## src/rtl/prog_memory_if.sv

```systemverilog
// rtl/prog_memory_if.sv - load-stream and CPU-port bundle for prog_memory
interface prog_memory_if #(
   parameter int DATA_W  = 16,
   parameter int WORD_AW = 7
);
   localparam int BE_W    = DATA_W / 8;
   localparam int BYTE_AW = WORD_AW + $clog2(BE_W);

   logic                load_start;
   logic [WORD_AW:0]    load_len;
   logic                load_valid;
   logic [DATA_W-1:0]   load_data;
   logic                load_ready;
   logic                load_overflow;
   logic                cpu_run;
   logic [BYTE_AW-1:0]  mem_addr;
   logic                mem_we;
   logic [BE_W-1:0]     mem_be;
   logic [DATA_W-1:0]   mem_wdata;
   logic [DATA_W-1:0]   mem_rdata;

   modport master (
      output load_start, load_len, load_valid, load_data,
      output mem_addr, mem_we, mem_be, mem_wdata,
      input  load_ready, load_overflow, cpu_run, mem_rdata
   );

   modport slave (
      input  load_start, load_len, load_valid, load_data,
      input  mem_addr, mem_we, mem_be, mem_wdata,
      output load_ready, load_overflow, cpu_run, mem_rdata
   );
endinterface

```

## src/rtl/prog_memory.sv

```systemverilog
// rtl/prog_memory.sv - unified program memory with clear+load engine and byte-enabled CPU port
module prog_memory #(
   parameter int DATA_W  = 16,
   parameter int WORD_AW = 7
) (
   input  logic          clk,
   input  logic          rst_n,
   prog_memory_if.slave  bus
);
   localparam int BE_W    = DATA_W / 8;
   localparam int OFF_W   = $clog2(BE_W);
   localparam int BYTE_AW = WORD_AW + OFF_W;
   localparam int DEPTH   = 2 ** WORD_AW;
   localparam logic [WORD_AW:0] DEPTH_L = {1'b1, {WORD_AW{1'b0}}};

   typedef enum logic [1:0] {IDLE, CLEAR, LOAD, RUN} state_t;

   state_t              state_q, state_d;
   logic [WORD_AW:0]    len_q, len_d;
   logic [WORD_AW:0]    cnt_q, cnt_d;
   logic [WORD_AW:0]    cnt_inc;
   logic                ovf_q, ovf_d;
   logic [DATA_W-1:0]   rdata_q;
   logic [DATA_W-1:0]   mem [DEPTH];

   logic                wr_en;
   logic [WORD_AW-1:0]  wr_addr;
   logic [DATA_W-1:0]   wr_data;
   logic [BE_W-1:0]     wr_be;
   logic [WORD_AW-1:0]  cpu_word;
   logic                xfer;

   // Byte-offset bits select nothing within a word access; keep them visibly consumed.
   generate
      if (OFF_W > 0) begin : g_off
         logic unused_addr_bits;
         assign unused_addr_bits = ^bus.mem_addr[OFF_W-1:0];
      end
   endgenerate

   assign cpu_word          = bus.mem_addr[BYTE_AW-1 -: WORD_AW];
   // Gated by rst_n so the handshake and CPU release drop in the reset cycle itself.
   assign bus.load_ready    = rst_n && (state_q == LOAD);
   assign bus.cpu_run       = rst_n && (state_q == RUN);
   assign bus.load_overflow = ovf_q;
   assign bus.mem_rdata     = rdata_q;
   assign xfer              = bus.load_valid && bus.load_ready;
   assign cnt_inc           = cnt_q + 1'b1;

   // Sequencer next state plus the single write-port mux shared by clear, load and CPU.
   always_comb begin
      state_d = state_q;
      len_d   = len_q;
      cnt_d   = cnt_q;
      ovf_d   = ovf_q;
      wr_en   = 1'b0;
      wr_addr = cnt_q[WORD_AW-1:0];
      wr_data = '0;
      wr_be   = '1;
      case (state_q)
         IDLE, RUN: begin
            if (state_q == RUN && bus.mem_we) begin
               wr_en   = 1'b1;
               wr_addr = cpu_word;
               wr_data = bus.mem_wdata;
               wr_be   = bus.mem_be;
            end
            if (bus.load_start) begin
               state_d = CLEAR;
               cnt_d   = '0;
               ovf_d   = (bus.load_len > DEPTH_L);
               len_d   = (bus.load_len > DEPTH_L) ? DEPTH_L : bus.load_len;
            end
         end
         CLEAR: begin
            wr_en = 1'b1;
            cnt_d = cnt_inc;
            if (cnt_q[WORD_AW-1:0] == {WORD_AW{1'b1}}) begin
               cnt_d   = '0;
               state_d = (len_q == '0) ? RUN : LOAD;
            end
         end
         LOAD: begin
            if (xfer) begin
               wr_en   = 1'b1;
               wr_data = bus.load_data;
               cnt_d   = cnt_inc;
               if (cnt_inc == len_q) begin
                  state_d = RUN;
               end
            end
         end
         default: state_d = IDLE;
      endcase
   end

   // Control registers with synchronous active-low reset.
   always_ff @(posedge clk) begin
      if (!rst_n) begin
         state_q <= IDLE;
         len_q   <= '0;
         cnt_q   <= '0;
         ovf_q   <= 1'b0;
      end else begin
         state_q <= state_d;
         len_q   <= len_d;
         cnt_q   <= cnt_d;
         ovf_q   <= ovf_d;
      end
   end

   // Array write, byte-granular; contents survive reset by design.
   always_ff @(posedge clk) begin
      if (rst_n && wr_en) begin
         for (int i = 0; i < BE_W; i++) begin
            if (wr_be[i]) begin
               mem[wr_addr][i*8 +: 8] <= wr_data[i*8 +: 8];
            end
         end
      end
   end

   // Registered read; pre-write data on same-word collisions, zero outside RUN.
   always_ff @(posedge clk) begin
      if (!rst_n) begin
         rdata_q <= '0;
      end else if (state_q == RUN) begin
         rdata_q <= mem[cpu_word];
      end else begin
         rdata_q <= '0;
      end
   end
endmodule

```

## src/flat_wrapper.sv

```systemverilog
// flat-port wrapper written by rule: the top's interface ports become plain ports
module prog_memory_flat 
#(
   parameter int DATA_W  = 16,
   parameter int WORD_AW = 7
)
  (clk, rst_n, bus_load_start, bus_load_len, bus_load_valid, bus_load_data, bus_mem_addr, bus_mem_we, bus_mem_be, bus_mem_wdata, bus_load_ready, bus_load_overflow, bus_cpu_run, bus_mem_rdata);
  prog_memory_if #(.DATA_W(DATA_W), .WORD_AW(WORD_AW)) bus_i ();
  input  logic clk;
  input  logic rst_n;
  input wire logic [$bits(bus_i.load_start)-1:0] bus_load_start;
  input wire logic [$bits(bus_i.load_len)-1:0] bus_load_len;
  input wire logic [$bits(bus_i.load_valid)-1:0] bus_load_valid;
  input wire logic [$bits(bus_i.load_data)-1:0] bus_load_data;
  input wire logic [$bits(bus_i.mem_addr)-1:0] bus_mem_addr;
  input wire logic [$bits(bus_i.mem_we)-1:0] bus_mem_we;
  input wire logic [$bits(bus_i.mem_be)-1:0] bus_mem_be;
  input wire logic [$bits(bus_i.mem_wdata)-1:0] bus_mem_wdata;
  output wire logic [$bits(bus_i.load_ready)-1:0] bus_load_ready;
  output wire logic [$bits(bus_i.load_overflow)-1:0] bus_load_overflow;
  output wire logic [$bits(bus_i.cpu_run)-1:0] bus_cpu_run;
  output wire logic [$bits(bus_i.mem_rdata)-1:0] bus_mem_rdata;
  assign bus_i.load_start = bus_load_start;
  assign bus_i.load_len = bus_load_len;
  assign bus_i.load_valid = bus_load_valid;
  assign bus_i.load_data = bus_load_data;
  assign bus_i.mem_addr = bus_mem_addr;
  assign bus_i.mem_we = bus_mem_we;
  assign bus_i.mem_be = bus_mem_be;
  assign bus_i.mem_wdata = bus_mem_wdata;
  assign bus_load_ready = bus_i.load_ready;
  assign bus_load_overflow = bus_i.load_overflow;
  assign bus_cpu_run = bus_i.cpu_run;
  assign bus_mem_rdata = bus_i.mem_rdata;
  prog_memory #(.DATA_W(DATA_W), .WORD_AW(WORD_AW)) u_core (.clk(clk), .rst_n(rst_n), .bus(bus_i));
endmodule
```

## config.mk

```make
export PLATFORM = asap7
export DESIGN_NAME = prog_memory_flat
export DESIGN_NICKNAME = d
export VERILOG_FILES = /design/src/rtl/prog_memory_if.sv /design/src/rtl/prog_memory.sv /design/src/flat_wrapper.sv
export SDC_FILE = /design/constraint.sdc
export NUM_CORES = 2
export LEC_CHECK = 0
export CAP_MARGIN = 30
export CORE_UTILIZATION = 59
export CORNER = WC
export CTS_BUF_LIST = BUFx4_ASAP7_75t_R
export CTS_CLUSTER_DIAMETER = 10
export DETAILED_ROUTE_END_ITERATION = 7
export DONT_BUFFER_PORTS = 1
export GPL_TIMING_DRIVEN = 1
export PLACE_DENSITY_LB_ADDON = 0.05
export SYNTH_ARGS = -nofsm -noshare
export SYNTH_HDL_FRONTEND = slang
export SYNTH_SLANG_ARGS = --single-unit
```

## constraint.sdc

```tcl
# times in ps, capacitances in fF
create_clock -name clk -period 540 [get_ports clk]
set_input_delay 54 -clock clk [delete_from_list [all_inputs] [get_ports clk]]
set_output_delay 54 -clock clk [all_outputs]
set_load 2 [all_outputs]
```

==> out/results.md <==
- number of global-route vias before repair: 99470
- pins over their slew limit: 81
- fin nets: 12070
- Period minus WS final: 635.6 ps
- row count: 189
- Inserted Clock Buffers: 372
- critical path's slowest cell: OA211x2_ASAP7_75t_R
- share of the synthesized netlist area taken by xor and xnor gates: 0.001040
- Fin Clk Skew: 18.26 ps
- CTS sink cnt: 2083
- area share of the largest cell type after synthesis: 0.3937
- Final Cycle Share: 1.177
- Root Buffer: BUFx4_ASAP7_75t_R
- Post-Syn Area: 0.001543 mm^2
- Std-Cell Core Area: 0.002607 mm^2
- biggest area consumer among synthesized cells: DFFHQNx1_ASAP7_75t_R
- Syn Inst Count: 11540
- fill cell instance count of the final layout: 13340
- result of the run: complete, but fails checks
- register bit count reported by yosys: 2083
- Antenna Nets Post-Route: 0
- Port Buffer Count: 0
- insertion delay of the later-clocked pin in the worst-skew pair: 235 ps
- drt via density: 9.040
- reported max-cap violation count: 0
- drt initial violations: 2319
- relative slew slack: -0.2218
- area share of fa/ha/maj cells after synthesis: 0
- count of endpoints failing hold in the final timing report: 0
- residual DRC count: 0
- DP Wirelength: 28930 um
- last weighted congestion value of the routability-driven placer: 0.6017
- total iterations of the first detailed-routing run: 5
- achievable clock frequency: 1573 MHz
- CTS tree: built
- count of different cell masters after synthesis: 40
- startpoint class of the critical path: primary input
- CTS H-tree lvls: 5
- area fraction in and, or, nand and nor cells after synthesis: 0.1043
- CP bufs+invs: 5
- global-route congestion overflow total: 0
- most repeated cell in the gate-level netlist after synthesis: OA21x2_ASAP7_75t_R
- count of vias placed by the detailed router: 116000
- family of cells with the greatest summed delay on the critical path: buffers and inverters
- Total Power: 7.809 mW
- arrival time at the worst endpoint: 850 ps
- violated checks: slew limit, setup timing
- synthesized netlist net count: 11600
- pin count of the biggest net entering global routing: 263
- Multi-input gate area: 791.3 um^2
- kind of end point of the critical path: flip-flop
- sequential share of the synthesized area: 0.3937
- Setup Crit Path Kind: primary input to flip-flop
- most frequent cell on the critical path: BUFx24_ASAP7_75t_R
- data required time at the worst endpoint: 754 ps
- sequential cell area in the final layout: 607.4 um^2
- maximum root-to-sink buffer count: 4
- transition time at the pin with the least slew margin: 391.0 ps
- Synthesis Warnings: 1
- average wire per standard cell: 3.467 um
- Synth area leaders: DFFHQNx1_ASAP7_75t_R (39%), OAI21x1_ASAP7_75t_R (16%), OA21x2_ASAP7_75t_R (14%)
- power density over the cells: 4658 mW/mm^2
- clock transition time at the flip-flop clock pins of the worst setup and hold paths: 28 ps
- horizontal die dimension: 53.14 um
- Initial Util: 0.5919
- layout-stage area growth over the synthesis result: 8.671%
- final worst-path setup slack: -95.62 ps
- Setup Viol. Count Final: 2065
- Post-DP Area: 0.001555 mm^2
- proportion of register bits with asynchronous set or reset after synthesis: 0
- top cells by count, synth: OA21x2_ASAP7_75t_R (2180), DFFHQNx1_ASAP7_75t_R (2083), OAI21x1_ASAP7_75t_R (2076)
- largest family of logic cells by synthesized area: compound AO/OA/AOI/OAI gates
- # IOs: 74
- diode count: 0
- DIE HEIGHT: 53.14 um
- leakage power total: 24340 nW
- DIE AREA: 0.002824 mm^2
- VDD IR max: 2.070 mV
- Worst path max stage delay: 95 ps
- most frequently used flop master after synthesis: DFFHQNx1_ASAP7_75t_R
- classification of the worst-slack hold path: primary input to flip-flop
- All-Layer GR Usage: 0.1793
- setup repair after global routing missed its margin: yes
- cell-by-cell listing of the critical path: BUFx24 -> BUFx24 -> BUFx24 -> BUFx24 -> BUFx24 -> OA211x2 -> OA21x2 -> OR4x1 -> OA211x2 -> OA21x2 -> OR3x1
- maximum fanout count along the critical path: 99
- fraction of the mapped netlist area in compound gates: 0.3993
- first-pass GRT wire length: 62690 um
- routed wire length: 44480 um
- average footprint of a synthesized cell: 0.1337 um^2
- cell area after layout: 0.001677 mm^2
- share of post-route cells with drive strength above 1: 0.4749
==> power by group <==
part / switching [mW] / internal (mW) / total [mW] / leakage [nW]
Clock: 1.35 / 1.50 / 2.85 / 992
Combinational: 0.538 / 0.495 / 1.05 / 16400
Sequential: 0.0975 / 3.81 / 3.91 / 6930
Total: 1.98 / 5.80 / 7.81 / 24300
==> cell usage in the layout, fill, tap and decap left out, types with 4 or more instances in the layout <==
cell,count
AO221x1_ASAP7_75t_R,15
INVx2_ASAP7_75t_R,40
INVx3_ASAP7_75t_R,5
AO21x2_ASAP7_75t_R,6
BUFx2_ASAP7_75t_R,700
BUFx12f_ASAP7_75t_R,79
BUFx3_ASAP7_75t_R,254
BUFx4f_ASAP7_75t_R,26
OAI21x1_ASAP7_75t_R,2076
OR5x1_ASAP7_75t_R,7
AO33x2_ASAP7_75t_R,38
AND2x2_ASAP7_75t_R,161
XNOR2x2_ASAP7_75t_R,10
NAND2x2_ASAP7_75t_R,23
OA33x2_ASAP7_75t_R,17
OR2x2_ASAP7_75t_R,277
BUFx6f_ASAP7_75t_R,365
INVx4_ASAP7_75t_R,4
AND2x4_ASAP7_75t_R,7
OA21x2_ASAP7_75t_R,2180
AO21x1_ASAP7_75t_R,197
BUFx16f_ASAP7_75t_R,12
OR2x6_ASAP7_75t_R,129
NOR2x1_ASAP7_75t_R,11
AOI21x1_ASAP7_75t_R,28
DFFHQNx1_ASAP7_75t_R,2083
AND4x1_ASAP7_75t_R,25
BUFx5_ASAP7_75t_R,21
OA211x2_ASAP7_75t_R,825
NAND2x1_ASAP7_75t_R,850
AO32x1_ASAP7_75t_R,23
OR3x1_ASAP7_75t_R,50
AO32x2_ASAP7_75t_R,16
OR4x1_ASAP7_75t_R,186
AOI211x1_ASAP7_75t_R,102
BUFx10_ASAP7_75t_R,9
BUFx24_ASAP7_75t_R,18
AND3x1_ASAP7_75t_R,48
BUFx4_ASAP7_75t_R,583
INVx1_ASAP7_75t_R,732
==> timing repair <==
item / 4_1_cts / 5_1_grt
endpoints found under the hold margin: 2083 / 28
pin swaps: 7 / 23
hold buffers: 237 / 13
setup buffers: 23 / 32
setup endpoints to repair: 2022 / 2066
cloned: 9 / 26
==> per-layer routing <==
layer / part of all wire / vias up / wire, um / track usage
M5: 0.024 / 30 / 1053 / 0.03017
M3: 0.48 / 8976 / 21170 / 0.3578
M7: 0.00022 / - / 10 / 0.0002917
M2: 0.35 / 65110 / 15570 / 0.4324
M6: 0.00092 / 10 / 41 / 0.0008039
M4: 0.15 / 881 / 6642 / 0.05510
M1: - / 40980 / - / -
==> cell type report <==
class | instances | share of cell area
well taps | 569 | 0.009896
clock buffers | 579 | 0.03524
repair buffers | 1489 | 0.09950
flip-flops and latches | 2083 | 0.3623
multi-input cells | 7327 | 0.4720
clock inverters | 46 | 0.001696
inverters | 738 | 0.01943
==> through the flow <==
| stage | hold slack (ps) | setup TNS, ps | setup slack, ps | cells | util |
|---|---|---|---|---|---|
| 3_3_place_gp | 60.66 | -189985 | -257.0 | 11860 | 0.5966 |
| 4_1_cts | 0.1475 | -39452 | -44.23 | 12750 | 0.6334 |
| 3_5_place_dp | 61.14 | -180920 | -248.1 | 11860 | 0.5966 |
| 6_report | 27.12 | -69422 | -95.62 | 12830 | 0.6432 |
| 2_1_floorplan | 90.63 | -5424 | -8.409 | 11540 | - |
| 5_1_grt | 1.197 | -78306 | -62.99 | 12830 | 0.6432 |
==> logic make-up after synthesis <==
family          count (synthesis)
buf+inv                      2131
simple gates                 1786
xor+xnor                       10
flops                        2083
compound gates               5531
==> registers in the layout, indices dropped and copies added, names as in the netlist <==
name / count
u_core.mem: 2048
u_core.bus.load_overflow: 1
u_core.len_q: 8
u_core.state_q: 2
u_core.cnt_q: 8
u_core.bus.mem_rdata: 16
==> worst register-to-register path: cells and delay by family (launching register included) <==
family                 cells  stage delay (ps)
buffers and inverters      5              237
AO/OA/AOI/OAI              4              133
AND/OR/NAND/NOR            3              117
flip-flops                 1               83
==> path summary, 6_finish.rpt <==
kind | from | to | slack, ps | cells past startpoint
setup / recovery | bus_mem_addr[1] | u_core.bus.mem_rdata[1] | -96 | 11
setup reg to reg | u_core.state_q[1] | u_core.mem[38][4] | -54 | 12
hold reg to reg | u_core.mem[63][1] | u_core.mem[63][1] | 96 | 2
hold / removal | bus_mem_wdata[13] | u_core.mem[42][13] | 27 | 6
No activity file was read; power rests on OpenSTA's default activity.
